$ cat src/rtl/zx_raster_gen.sv
// Raster and interrupt timing generator for the Spectrum video path.
// Produces pixel/line counters, blanking/sync, frame and line interrupts,
// VRAM fetch-slot strobes and the flash phase for 48K, 128K and Pentagon timing.
module zx_raster_gen #(
  parameter int unsigned INT_LEN_48  = 64,
  parameter int unsigned INT_LEN_128 = 72,
  parameter int unsigned FLASH_W     = 5
) (
  input  logic       clk_sys,
  input  logic       reset,
  input  logic       ce_7mn,
  input  logic [1:0] profile,
  input  logic       line_int_ena,
  input  logic [8:0] line_int_line,
  input  logic       line_int_ack,
  output logic [8:0] hc,
  output logic [8:0] vc,
  output logic       border,
  output logic       hblank,
  output logic       hsync,
  output logic       vsync,
  output logic       int_n,
  output logic       line_int,
  output logic       fetch_en,
  output logic [1:0] fetch_phase,
  output logic       shift_load,
  output logic       frame_start,
  output logic       flash,
  output logic [1:0] active_profile
);

  localparam logic [1:0] Prof48       = 2'd0;
  localparam logic [1:0] Prof128      = 2'd1;
  localparam logic [1:0] ProfPentagon = 2'd2;

  // Registered state
  logic [8:0]         hc_q, hc_d;
  logic [8:0]         vc_q, vc_d;
  logic [FLASH_W-1:0] flash_cnt_q, flash_cnt_d;
  logic [6:0]         int_cnt_q, int_cnt_d;
  logic [1:0]         active_profile_q, active_profile_d;
  logic               border_q, border_d;
  logic               hblank_q, hblank_d;
  logic               hsync_q, hsync_d;
  logic               vsync_q, vsync_d;
  logic               int_n_q, int_n_d;
  logic               line_int_q, line_int_d;
  logic               fetch_en_q, fetch_en_d;
  logic [1:0]         fetch_phase_q, fetch_phase_d;
  logic               shift_load_q, shift_load_d;
  logic               frame_start_q, frame_start_d;
  // Border status captured at the start of the most recent fetch slot
  logic               slot_border_q, slot_border_d;

  // Profile constants
  logic [8:0] h_max, v_max;
  logic [8:0] hb_set, hb_clr, hs_set, hs_clr;
  logic [8:0] vs_set, vs_clr;
  logic [8:0] int_line, int_col;
  logic [6:0] int_len;

  // Decoded next position
  logic       hc_wrap, v_wrap;
  logic [8:0] hc_nxt, vc_nxt;
  logic       border_nxt;
  logic       load_pos;

  // Timing constants of the profile currently in force; reserved code falls back to 48K.
  always_comb begin
    h_max    = 9'd447;
    v_max    = 9'd311;
    hb_set   = 9'd312;
    hb_clr   = 9'd416;
    hs_set   = 9'd336;
    hs_clr   = 9'd368;
    vs_set   = 9'd240;
    vs_clr   = 9'd244;
    int_line = 9'd248;
    int_col  = 9'd4;
    int_len  = 7'(INT_LEN_48);
    case (active_profile_q)
      Prof128: begin
        h_max   = 9'd455;
        v_max   = 9'd310;
        hb_clr  = 9'd424;
        hs_set  = 9'd340;
        hs_clr  = 9'd372;
        int_col = 9'd8;
        int_len = 7'(INT_LEN_128);
      end
      ProfPentagon: begin
        v_max    = 9'd319;
        hb_clr   = 9'd420;
        hs_set   = 9'd338;
        hs_clr   = 9'd370;
        vs_set   = 9'd248;
        vs_clr   = 9'd256;
        int_line = 9'd239;
        int_col  = 9'd326;
      end
      default: ;
    endcase
  end

  // Next raster position and the position-derived decodes shared by the outputs.
  always_comb begin
    hc_wrap    = (hc_q == h_max);
    v_wrap     = hc_wrap && (vc_q == v_max);
    hc_nxt     = hc_wrap ? 9'd0 : hc_q + 9'd1;
    vc_nxt     = v_wrap ? 9'd0 : (hc_wrap ? vc_q + 9'd1 : vc_q);
    border_nxt = vc_nxt[8] | (vc_nxt[7] & vc_nxt[6]) | hc_nxt[8];
    load_pos   = (hc_nxt[3:0] == 4'd4) || (hc_nxt[3:0] == 4'd12);
  end

  // Counters, profile latch and raster outputs; everything holds without ce_7mn.
  always_comb begin
    hc_d             = hc_q;
    vc_d             = vc_q;
    flash_cnt_d      = flash_cnt_q;
    active_profile_d = active_profile_q;
    frame_start_d    = frame_start_q;
    border_d         = border_q;
    hblank_d         = hblank_q;
    hsync_d          = hsync_q;
    vsync_d          = vsync_q;
    fetch_en_d       = fetch_en_q;
    fetch_phase_d    = fetch_phase_q;
    shift_load_d     = shift_load_q;
    slot_border_d    = slot_border_q;
    if (ce_7mn) begin
      hc_d          = hc_nxt;
      vc_d          = vc_nxt;
      frame_start_d = v_wrap;
      if (v_wrap) begin
        flash_cnt_d      = flash_cnt_q + FLASH_W'(1);
        active_profile_d = (profile == 2'd3) ? Prof48 : profile;
      end
      border_d      = border_nxt;
      fetch_en_d    = !border_nxt && hc_nxt[3];
      fetch_phase_d = hc_nxt[1:0];
      if (hc_nxt[3:0] == 4'd8) slot_border_d = border_nxt;
      // A load only makes sense if the slot that fed it fetched real pixels.
      shift_load_d  = load_pos && !slot_border_q;
      if (hc_nxt == hb_set) hblank_d = 1'b1;
      else if (hc_nxt == hb_clr) hblank_d = 1'b0;
      if (hc_nxt == hs_set) hsync_d = 1'b1;
      else if (hc_nxt == hs_clr) hsync_d = 1'b0;
      if (vc_nxt == vs_set) vsync_d = 1'b1;
      else if (vc_nxt == vs_clr) vsync_d = 1'b0;
    end
  end

  // Frame interrupt: low from the INT position for exactly int_len ticks.
  always_comb begin
    int_n_d   = int_n_q;
    int_cnt_d = int_cnt_q;
    if (ce_7mn) begin
      if ((vc_nxt == int_line) && (hc_nxt == int_col)) begin
        int_n_d   = 1'b0;
        int_cnt_d = int_len;
      end else if (int_cnt_q != 7'd0) begin
        int_cnt_d = int_cnt_q - 7'd1;
        if (int_cnt_q == 7'd1) int_n_d = 1'b1;
      end
    end
  end

  // Sticky line interrupt; ack works on any clk_sys cycle, a coincident set wins.
  always_comb begin
    line_int_d = line_int_q;
    if (line_int_ack) line_int_d = 1'b0;
    if (ce_7mn && line_int_ena && (vc_nxt == line_int_line) && (hc_nxt == 9'd0)) begin
      line_int_d = 1'b1;
    end
  end

  // State register with synchronous reset.
  always_ff @(posedge clk_sys) begin
    if (reset) begin
      hc_q             <= 9'd0;
      vc_q             <= 9'd0;
      flash_cnt_q      <= '0;
      int_cnt_q        <= 7'd0;
      active_profile_q <= Prof48;
      border_q         <= 1'b0;
      hblank_q         <= 1'b0;
      hsync_q          <= 1'b0;
      vsync_q          <= 1'b0;
      int_n_q          <= 1'b1;
      line_int_q       <= 1'b0;
      fetch_en_q       <= 1'b0;
      fetch_phase_q    <= 2'd0;
      shift_load_q     <= 1'b0;
      frame_start_q    <= 1'b0;
      slot_border_q    <= 1'b1;
    end else begin
      hc_q             <= hc_d;
      vc_q             <= vc_d;
      flash_cnt_q      <= flash_cnt_d;
      int_cnt_q        <= int_cnt_d;
      active_profile_q <= active_profile_d;
      border_q         <= border_d;
      hblank_q         <= hblank_d;
      hsync_q          <= hsync_d;
      vsync_q          <= vsync_d;
      int_n_q          <= int_n_d;
      line_int_q       <= line_int_d;
      fetch_en_q       <= fetch_en_d;
      fetch_phase_q    <= fetch_phase_d;
      shift_load_q     <= shift_load_d;
      frame_start_q    <= frame_start_d;
      slot_border_q    <= slot_border_d;
    end
  end

  assign hc             = hc_q;
  assign vc             = vc_q;
  assign border         = border_q;
  assign hblank         = hblank_q;
  assign hsync          = hsync_q;
  assign vsync          = vsync_q;
  assign int_n          = int_n_q;
  assign line_int       = line_int_q;
  assign fetch_en       = fetch_en_q;
  assign fetch_phase    = fetch_phase_q;
  assign shift_load     = shift_load_q;
  assign frame_start    = frame_start_q;
  assign flash          = flash_cnt_q[FLASH_W-1];
  assign active_profile = active_profile_q;

endmodule

$ cat config.mk
export PLATFORM = ihp-sg13g2
export DESIGN_NAME = zx_raster_gen
export DESIGN_NICKNAME = d
export VERILOG_FILES = /design/src/rtl/zx_raster_gen.sv
export SDC_FILE = /design/constraint.sdc
export NUM_CORES = 1
export LEC_CHECK = 0
export CELL_PAD_IN_SITES_DETAIL_PLACEMENT = 1
export CELL_PAD_IN_SITES_GLOBAL_PLACEMENT = 1
export CORE_ASPECT_RATIO = 1.4
export CORE_MARGIN = 20
export CORE_UTILIZATION = 50
export CTS_CLUSTER_DIAMETER = 40
export DETAILED_ROUTE_END_ITERATION = 8
export DONT_BUFFER_PORTS = 1
export PLACE_DENSITY = 0.83
export SYNTH_ARGS = -nofsm -noshare
export SYNTH_HDL_FRONTEND = slang
export SYNTH_SLANG_ARGS = --single-unit
$ cat constraint.sdc
create_clock -name clk_sys -period 2.79 [get_ports clk_sys]
set_input_delay 0.4185 -clock clk_sys [delete_from_list [all_inputs] [get_ports clk_sys]]
set_output_delay 0.4185 -clock clk_sys [all_outputs]
set_load 0.01 [all_outputs]
* Word level (Yosys, flattened, before mapping)
Index checks and enable logic that the tools add are counted. W data, S select, Z words.
Storage, ports and cells: output and inout bits 32, logic and storage cells 93, bits in registers 44
Cells by class: add/subtract/negate cells 4, bitwise logic cells 3, equal/unequal tests 18, multiplexer cells 27, reductions and logical operators 25
Operators by type and width (count):
- $eq A9 B9 Y1 | 10
- $mux W9 | 4
- $mux W7 | 3
- $add A9 B1 Y9 const B | 2
- $pmux W9 S2 | 1
- $pmux W4 S2 | 2
- $pmux W3 S2 | 2
- $reduce_and A2 Y1 | 6
- $reduce_bool A2 Y1 | 6
- $mux W1 | 11
- $eq A9 B9 Y1 const B | 1
- $logic_not A9 Y1 | 1
- $eq A4 B4 Y1 const B | 2
- $mux W4 | 2
- $eq A7 B1 Y1 const B | 1
- $logic_and A1 B1 Y1 | 7
- $reduce_bool A7 Y1 | 1
- $sub A7 B1 Y7 const B | 1
- $add A5 B1 Y5 const B | 1
- $mux W5 | 1
- $eq A2 B2 Y1 const B | 2
- $eq A4 B3 Y1 const B | 1
- $reduce_and A3 Y1 | 1
- $eq A2 B1 Y1 const B | 1
- other kinds (5) | 7

* Logic depth before layout (Yosys ltp)
Gate-level depths: netlist of run 1.
word-level depth 10, gate-level depth with buffers 14, gate-level depth less buffers 9

* Least setup slack after synthesis of run 1
OpenSTA, ideal clock, no wires.
path type reg2reg, start point reg hc_q[5], in the netlist hc[5], end point reg int_cnt_q[3], cell stages (with the launch flop) 15, setup time 0.134 ns, setup slack 0.960 ns, clock period less this slack 1.830 ns, arrival 1.696 ns, path through dfrbpq_1 -> buf_8 -> nand3_1 -> buf_4 -> nand3b_1 -> a21o_1 -> buf_4 -> buf_8 -> nor4_2 -> a21oi_2 -> nor3_2 -> and4_2 -> buf_8 -> and2_1 -> a221oi_1
Between the ends: cells in the longest elaborated chain, start to end 7
Ends and longest elaborated chain:
- start, declared | RTL line 37 | logic [8:0] hc_q, hc_d;
- start signal, assigned | RTL line 180 | hc_q <= 9'd0;
- start signal, assigned | RTL line 197 | hc_q <= hc_d;
- parallel branches: the longest is 4 deep, another holds $add A9 B1 Y9
- $logic_and A1 B1 Y1 (*) | RTL line 158 | if ((vc_nxt == int_line) && (hc_nxt == int_col)) begin
- $reduce_bool A2 Y1 (no source line)
- $reduce_and A2 Y1 (no source line)
- end signal, assigned | RTL line 200 | int_cnt_q <= int_cnt_d;
- end, declared | RTL line 40 | logic [6:0] int_cnt_q, int_cnt_d;
Every way passes the cells marked *. A chain may end at the register's enable or synchronous reset.

* Final worst setup path of run 1
start point reg hc_q[4], in the netlist hc[4], end point reg line_int_q, in the netlist line_int
Between the ends: cells in the longest elaborated chain, start to end 7
Ends and longest elaborated chain:
- parallel branches: the longest is 5 deep, another holds $add A9 B1 Y9
- $logic_and A1 B1 Y1 (*) | RTL line 172 | if (ce_7mn && line_int_ena && (vc_nxt == line_int_line) && (hc_nxt == 9'd0)) begin
- $mux W1 or $reduce_bool A2 Y1 (tied branches)
- end signal, assigned | RTL line 207 | line_int_q <= line_int_d;
- end, declared | RTL line 47 | logic line_int_q, line_int_d;
Marked as above.

==> impl_metrics.toml, run 1 <==
[sta]
drv_fanout = 0
slew_headroom_pct = 85.7
min_period_over_period_pct = 88.5
rsz0062_at_grt = "false"
finalSetupViolations = 0
slew_violations = 0
setup_tns_ps = 0
hold_viol = 0
fin_skew_ps = 10.2
fin_crit_ps = 2470
tightest_slew_ps = 358
max_freq_mhz = 405

[pwr]
p_per_area_nw_per_um2 = 212
clkPwrFrac_pct = 21.4
power_frac_seq_pct = 68.1
switchingPower_w = 0.000251
max-vdd-ir-drop_mv = 2.44
pwr-share-comb_pct = 10.5
switching_share_pct = 19.8
total_power_w = 0.00127
p_int_w = 0.00102
p_leak_nw = 279

[synthesis]
muxShareOfSynthArea_pct = 0.941
synth_compound_area_share_pct = 16.1
synth.distinct_cells = 37
synth_xor_area_share_pct = 7.53
synth_comb_area_leader = "simple AND/OR/NAND/NOR gates"
synth_cells = 415
syn-mean-instance-area_um2 = 13.9
synth_area_um2 = 5780
ys_ff_latch = 42
synthSimpleGateAreaFrac_pct = 31.3
yosys_warnings = 1
ys_seq_area_share_pct = 35.6

[finish]
seq_area_um2 = 2060
drive_gt1_share_pct = 4.84
final_net_count = 467
design_area_um2 = 5990
syn_to_final_growth_pct = 3.61
n_antenna_cell = 0
nFillCells = 814
fin_cells = 455
multi_input_area_um2 = 3230

[detailed_routing]
dr.first_iter.drc_count = 151
drc_errors = 0
wl_per_cell_um = 28.7
vias_per_cell = 6.56
drtPass1Iterations = 4
vias = 2986
wirelength_mm = 13.0
drtAntennaViolNets = 0

[place]
dpl-instance-area_um2 = 5830
gp_congestion = 0.500
place_hpwl_mm = 10.1
placed_cells_incl_taps = 440
numPortBuffers = 0

[clock_network]
cts_max_level = 3
cts_root_buf = "buf_4"
cts_buffer_depth = 2
cts_setup_buffers = 0
cts_tree = "done"
cts.clk_slew.worst_paths_ps = 50
cts-buffers-inserted = 9
ctsHoldBuffers = 0
post_cts_resized = 0
worst_skew_pair.late_latency_ps = 240
cts.sink_count = 42

[global_route]
grt_max_degree = 37
grt_pass1_wl_mm = 20.6
overflow = 0
grt_pass1_vias = 2924
antenna_found_initial = 0
track_usage_pct = 8.41

[setup_path]
critPathArrivalTime_ps = 2590
r2r_cells = 10
regToRegSetupSlack_ps = 320
r2r_start = "hc[4]"
required_ps = 2910
end_kind = "flip-flop"
startpoint_type = "flip-flop"
path_class = "reg -> reg"
r2r-end = "line_int"
cp_max_fo = 8

[status]
outcome = "completed"

[hold_path]
hold_path_class = "in -> reg"
holdPathEnd = "vc[6]"
worstHoldStart = "reset"
hold_path_depth = 1

[die]
die_x_um = 131
core_um2 = 11000
start_util_pct = 52.7
chipHeight_um = 167
die_area_um2 = 21900
rows = 32
pin_count = 48
well_tap_count = 0

[job]
drv_cap = 0
==> layout make-up <==
cell class                      instances  share of cell area (%)
Tie cell                               42                    5.09
Multi-Input combinational cell        322                    54.0
Sequential cell                        42                    34.3
Timing Repair Buffer                   25                    3.06
Inverter                                9                   0.818
Clock inverter                          6                   0.545
Clock buffer                            9                    2.18
==> sequential cells by signal, summed over array words and instances, names as in the netlist <==
| signal | cells |
|---|---|
| vsync | 1 |
| int_n | 1 |
| frame_start | 1 |
| hblank | 1 |
| hsync | 1 |
| shift_load | 1 |
| flash_cnt_q | 5 |
| fetch_en | 1 |
| int_cnt_q | 7 |
| hc | 9 |
| active_profile | 2 |
| border | 1 |
| line_int | 1 |
| slot_border_q | 1 |
| vc | 9 |
==> worst max-delay path: stages, from the launching register on <==
cell and delay [ps]:
dfrbpq_1 260, nand3_1 240, nand3b_1 240, a21oi_1 350, buf_2 230, buf_1 150, nand4_1 280, xnor2_1 140
nand3_1 150, nor4_1 180, a21o_1 150
==> cells by family after synthesis <==
kind of cell	after synthesis
AND/OR/NAND/NOR	198
AO/OA/AOI/OAI	91
buffers and inverters	50
flip-flops	42
XOR/XNOR	30
multiplexers	3
other	1
==> power by group through the flow <==
stage / combinational, W / clock, W / sequential (W)
after global placement: 0.000127 / 0 / 0.000874
final: 0.000133 / 0.000272 / 0.000864
after CTS: 0.000133 / 0.000282 / 0.000864
after global routing: 0.000149 / 0.000308 / 0.000866
after floorplan: 0.000121 / 0 / 0.000862
after detailed placement: 0.000132 / 0 / 0.000875
==> cell usage in the layout, fill, tap and decap left out, types with 2 or more instances in the layout <==
| master | n |
|---|---|
| or2_1 | 8 |
| nor2_2 | 2 |
| buf_4 | 9 |
| a21o_1 | 13 |
| a21oi_2 | 4 |
| or4_1 | 3 |
| tiehi | 42 |
| or3_1 | 5 |
| o21ai_1 | 25 |
| and3_1 | 5 |
| buf_1 | 24 |
| nor3_2 | 2 |
| nand2b_1 | 10 |
| nand3b_1 | 5 |
| nor2_1 | 45 |
| and4_1 | 3 |
| a21oi_1 | 37 |
| xnor2_1 | 18 |
| a221oi_1 | 3 |
| nor4_1 | 10 |
| nand2_1 | 35 |
| nor3_1 | 13 |
| nand4_1 | 9 |
| a22oi_1 | 8 |
| inv_1 | 15 |
| nor2b_1 | 10 |
| mux2_1 | 3 |
| dfrbpq_1 | 42 |
| and2_1 | 10 |
| nand3_1 | 20 |
| xor2_1 | 12 |
==> worst max-delay path by stage <==
stage               start  cells after the start      endpoint
floorplan           hc[5]                     14  int_cnt_q[3]
global placement    hc[3]                     10      line_int
detailed placement  hc[3]                     10      line_int
CTS                 hc[3]                     10      line_int
global route        hc[3]                     10      line_int
finish              hc[4]                     10      line_int
==> layer usage <==
metal,up-vias,global-route usage [%],routed length (µm)
Metal1,1495,-,-
Metal2,1385,24.4,7280
Metal3,106,11.0,5000
Metal4,0,0,760
Metal5,-,0,0
==> cell usage after synthesis, drive strengths merged <==
master	number	area [µm²]
inv	9	49.0
a22oi	8	86.8
nor2	47	348
or2	8	72.6
xnor2	18	261
and3	5	63.5
a21o	14	180
nand4	9	98.0
nand3b	5	63.5
tiehi	1	7.26
xor2	12	174
nand2b	10	90.7
or4	3	43.5
or3	5	63.5
and4	4	59.9
a221oi	3	43.5
nor3	15	151
dfrbpq	42	2060
and2	10	90.7
nor4	11	131
nand2	36	265
nor2b	10	90.7
nand3	20	181
a21oi	41	394
mux2	3	54.4
o21ai	25	227
buf	41	435
==> metrics by stage <==
step           hold slack [ps]  setup slack (ps)  util (%)
2_1_floorplan              290               960         -
3_3_place_gp               303               536      53.1
3_5_place_dp               309               372      53.1
4_1_cts                    229               347      54.6
5_1_grt                    217               135      54.6
6_report                   231               322      54.6
Power figures use the tool's default switching activity.
==> run 2: changes to the inputs <==
- clock period: 2.79 -> 2.4 ns (I/O delays scaled with it)
==> impl_metrics.toml, run 2 (same netlist as run 1, synthesis figures left out) <==
[status]
outcome = "completed"

[sta]
drv_fanout = 0
rsz0062_at_grt = "false"
setup_tns_ps = 0
fin_skew_ps = 5.48
hold_viol = 0
finalSetupViolations = 0
slew_headroom_pct = 88.3
slew_violations = 0
max_freq_mhz = 459
min_period_over_period_pct = 90.7
tightest_slew_ps = 292
fin_crit_ps = 2180

[detailed_routing]
drtAntennaViolNets = 0
wirelength_mm = 13.0
drtPass1Iterations = 4
drc_errors = 0
dr.first_iter.drc_count = 217
wl_per_cell_um = 28.1
vias = 2951
vias_per_cell = 6.40

[finish]
final_net_count = 473
design_area_um2 = 6030
multi_input_area_um2 = 3230
syn_to_final_growth_pct = 4.33
drive_gt1_share_pct = 4.56
n_antenna_cell = 0
mostFrequentLayoutCells = "nor2_1 (45), dfrbpq_1 (42), tiehi (42), a21oi_1 (37), nand2_1 (35)"
seq_area_um2 = 2060
final_common_cell = "nor2_1"
nFillCells = 804

[pwr]
max-vdd-ir-drop_mv = 2.76
switching_share_pct = 19.6
p_per_area_nw_per_um2 = 244
p_leak_nw = 279
switchingPower_w = 0.000289
p_int_w = 0.00118
clkPwrFrac_pct = 21.4
power_frac_seq_pct = 68.4
pwr-share-comb_pct = 10.3

[setup_path]
r2r_start = "hc[3]"
path_class = "reg -> reg"
required_ps = 2500
max_stage_delay_ps = 260
r2r-end = "int_cnt_q[3]"
end_kind = "flip-flop"
worstPathCellList = "nand3_1, nand3b_1, a21o_1, buf_1, nor4_2, a21oi_2, nor3_2, and4_2, and2_1, a221oi_1"
cpMaxStageDelayCell = "and4_2"
startpoint_type = "flip-flop"
critPathArrivalTime_ps = 2280
regToRegSetupSlack_ps = 220
cp_max_fo = 8
r2r_cells = 10

[clock_network]
ctsHoldBuffers = 0
cts.clk_slew.worst_paths_ps = 50
cts_max_level = 3
cts_root_buf = "buf_4"
cts-buffers-inserted = 9
cts.sink_count = 42
cts_tree = "done"
cts_buffer_depth = 2
post_cts_resized = 0
worst_skew_pair.late_latency_ps = 240
cts_setup_buffers = 0

[hold_path]
holdPathEnd = "int_cnt_q[5]"
worstHoldStart = "reset"
hold_path_class = "in -> reg"
hold_path_depth = 1

[place]
dpl-instance-area_um2 = 5870
gp_congestion = 0.496
place_hpwl_mm = 10.1
numPortBuffers = 0

[die]
start_util_pct = 52.7
well_tap_count = 0
pin_count = 48
chipHeight_um = 167
core_um2 = 11000
die_area_um2 = 21900
die_x_um = 131
rows = 32

[global_route]
grt_max_degree = 37
grt_pass1_vias = 3001
grtUsagemetal4_pct = 0.362
grt_pass1_wl_mm = 20.3
track_usage_pct = 8.30
grt.busiest_layer = "Metal2"
overflow = 0
gr-usage-metal2_pct = 23.9
metal3_usage_pct = 10.7
antenna_found_initial = 0

[job]
drv_cap = 0
run 2: changes by cell type in the layout (fill, tap and decap cells not counted):
cell / change
buf_2: -1
buf_1: +7
run 2: worst max path at each step:
stage | slack [ps] | startpoint | to | depth (start not counted)
6_report | 220 | hc[3] | int_cnt_q[3] | 10
2_1_floorplan | 570 | hc[5] | int_cnt_q[3] | 14
3_3_place_gp | 360 | hc[3] | int_cnt_q[3] | 10
3_5_place_dp | 250 | hc[3] | int_cnt_q[3] | 10
5_1_grt | 60 | hc[3] | int_cnt_q[3] | 10
4_1_cts | 220 | hc[3] | int_cnt_q[3] | 10
run 2: cell type report:
cell class | instances | area share, %
multi-input combinational | 322 | 53.6
sequential | 42 | 34.1
tie | 42 | 5.05
clock buffer | 9 | 2.17
timing repair buffer | 31 | 3.73
inverter | 9 | 0.812
clock inverter | 6 | 0.541
run 2: per-layer routing:
| metal | routed length, µm | share of wire, % | up-vias |
|---|---|---|---|
| Metal5 | 0 | 0 | - |
| Metal4 | 764 | 5.9 | 0 |
| Metal3 | 4790 | 37 | 87 |
| Metal2 | 7410 | 57 | 1359 |
| Metal1 | - | - | 1505 |
run 2: power by group through the flow:
stage,sequential (W),combinational [W],clock (W)
global placement,0.00102,0.000143,0
CTS,0.00101,0.000150,0.000326
floorplan,0.00100,0.000141,0
detailed placement,0.00102,0.000149,0
finish,0.00101,0.000151,0.000315
global route,0.00101,0.000172,0.000352
run 2: critical path: cells and delay by family (launching register included):
| kind | cells | cell delay [ps] |
|---|---|---|
| AOI/OAI and AO/OA | 3 | 440 |
| buffers and inverters | 1 | 160 |
| DFF | 1 | 250 |
| and+or+nand+nor | 6 | 1180 |
run 2: stage by stage:
step	utilization [%]	instances	setup slack [ps]	hold slack [ps]	power, W
6_report	55.0	461	223	176	0.00147
5_1_grt	55.0	461	64.7	164	0.00153
4_1_cts	55.0	461	217	173	0.00148
3_5_place_dp	53.5	446	253	311	0.00117
3_3_place_gp	53.5	446	359	305	0.00116
2_1_floorplan	-	456	570	290	0.00114
==> run 3: changes to the inputs <==
- ABC_AREA: default -> 1
- CORE_UTILIZATION: 50 -> 48
- PLACE_DENSITY: 0.83 -> 0.82
==> impl_metrics.toml, run 3 <==
[place]
gp_congestion = 0.492
numPortBuffers = 0
place_worst_setup_slack_ps = 154
place_hpwl_mm = 9.13

[setup_path]
cp_top_family = "simple AND/OR/NAND/NOR gates"
cp.buffers_inverters = 2
r2r_cells = 18
critPathArrivalTime_ps = 2320
startpoint_type = "flip-flop"
cp_max_fo = 6
regToRegSetupSlack_ps = 190
end_kind = "flip-flop"
path_class = "reg -> reg"
required_ps = 2510
crit_cells = 18
cpMaxStageDelayCell = "dfrbpq_1"
worstPathCellList = "inv_1, nor2_1, nand2_1, nand2_1, nand2_1, nor3_2, nand4_1, inv_1, nand2_1, nand2_1, nand3b_1, nor2_2, nand3_1, nor2b_2, nand2_2, nand3_1, nand2_1, nor2_1"
crit_top_cell = "nand2_1"
max_stage_delay_ps = 250

[sta]
min_period_over_period_pct = 92.0
slew_violations = 0
final.setup.worst_slack_ps = 192
drv_fanout = 0
fin_skew_ps = 7.75
fin_crit_ps = 2210
slew_headroom_pct = 91.3
finalSetupViolations = 0
max_freq_mhz = 453
rsz0062_at_grt = "true"
tightest_slew_ps = 219
hold_viol = 0

[die]
core_um2 = 10100
die_area_um2 = 20400
rows = 31
die_x_um = 127
well_tap_count = 0
chipHeight_um = 161
pin_count = 48
start_util_pct = 50.0

[detailed_routing]
wirelength_mm = 11.5
wl_per_cell_um = 25.1
vias = 2702
drc_errors = 0
drtAntennaViolNets = 0
drtPass1Iterations = 4
dr.first_iter.drc_count = 159
vias_per_cell = 5.90

[clock_network]
cts.sink_count = 42
cts.clk_slew.worst_paths_ps = 50
cts_tree = "done"
cts_root_buf = "buf_4"
cts_buffer_depth = 2
ctsHoldBuffers = 0
cts-buffers-inserted = 9
worst_skew_pair.late_latency_ps = 230
cts_max_level = 3

[pwr]
max-vdd-ir-drop_mv = 5.53
p_leak_nw = 246
total_power_w = 0.00169
p_per_area_nw_per_um2 = 304

[hold_path]
hold_path_depth = 1
hold_path_class = "in -> reg"

[synthesis]
syn-mean-instance-area_um2 = 12.8
synth.distinct_cells = 25
yosys.area.top_type_share_pct = 40.9
yosys_warnings = 1
synth_ff_type = "dfrbpq_1"
yosysMostFrequentCell = "nand2_1"
synthTopCellsByCount = "nand2_1 (72), nor2_1 (53), inv_1 (43)"
synth_area_um2 = 5030
ys_seq_area_share_pct = 40.9
ys_top_cells_by_area = "dfrbpq_1 (41%), nand2_1 (10%), nor2_1 (7.6%)"
synth_cells = 394
synth_top_area_cell = "dfrbpq_1"
ys_ff_latch = 42

[status]
outcome = "completed"

[finish]
mostFrequentLayoutCells = "nand2_1 (72), nor2_1 (52), inv_1 (49), dfrbpq_1 (42), tiehi (42)"
drive_gt1_share_pct = 3.93
final_common_cell = "nand2_1"
final_net_count = 470
syn_to_final_growth_pct = 10.3
n_antenna_cell = 0

[global_route]
overflow = 0
grt_pass1_wl_mm = 18.1
track_usage_pct = 8.00
grt_max_degree = 39
antenna_found_initial = 0
grt_pass1_vias = 2762

[job]
drv_cap = 0
[run 3: cell count changes after synthesis, moves of 7 or more]
cell,delta
nand2_1,+37
inv_1,+34
a21o_1,-13
buf_1,-13
xor2_1,-12
and2_1,-10
buf_2,-9
a22oi_1,-8
nor2_1,+8
nor4_1,-8
or2_1,-7
[run 3: cell type report]
type | instances | area [µm²]
clock buffers | 9 | 131
clock inverters | 6 | 32.7
fillers | 769 | 4510
inverters | 43 | 234
multi-input cells | 297 | 2660
flip-flops and latches | 42 | 2060
tie cells | 42 | 305
repair buffers | 19 | 138
[run 3: cells by family (layout without fill, tap and decap cells)]
| group | Yosys count | count (layout) | share of synthesized area [%] |
|---|---|---|---|
| other | 1 | 42 | 0.144 |
| buffers and inverters | 54 | 77 | 6.42 |
| flip-flops | 42 | 42 | 40.9 |
| AND/OR/NAND/NOR | 214 | 214 | 35.5 |
| XOR/XNOR | 17 | 17 | 4.90 |
| AO/OA/AOI/OAI | 66 | 66 | 12.1 |
[run 3: through the flow]
stage	hold slack (ps)	std cells	TNS, ps	instance area [µm²]	utilization, %
2_1_floorplan	283	435	0	5330	-
3_3_place_gp	297	439	0	5350	53.1
3_5_place_dp	298	439	0	5350	53.1
4_1_cts	176	454	0	5510	54.8
5_1_grt	168	458	-210	5550	55.2
6_report	182	458	0	5550	55.2
[run 3: what timing repair did]
action / 4_1_cts / 5_1_grt
setup buffers: 0 / 4
resized for setup: 0 / 2
endpoints found under the setup margin: 0 / 9
[run 3: where the power goes]
| group | switching, W | internal (W) |
|---|---|---|
| logic | 0.000186 | 0.000116 |
| registers | 0.0000484 | 0.00102 |
| clock network | 0.000169 | 0.000145 |
[run 3: final timing paths]
check / from / to
hold / removal: reset / hc[3]
setup reg to reg: hc[6] / int_cnt_q[3]
setup / recovery: hc[6] / int_cnt_q[3]
hold reg to reg: int_cnt_q[2] / int_cnt_q[2]
[run 3: per-layer routing]
metal	global-route usage (%)	up-vias	wire length, µm
Metal4	0	0	328
Metal2	22.6	1235	6700
Metal5	0	-	0
Metal1	-	1411	-
Metal3	10.8	56	4470
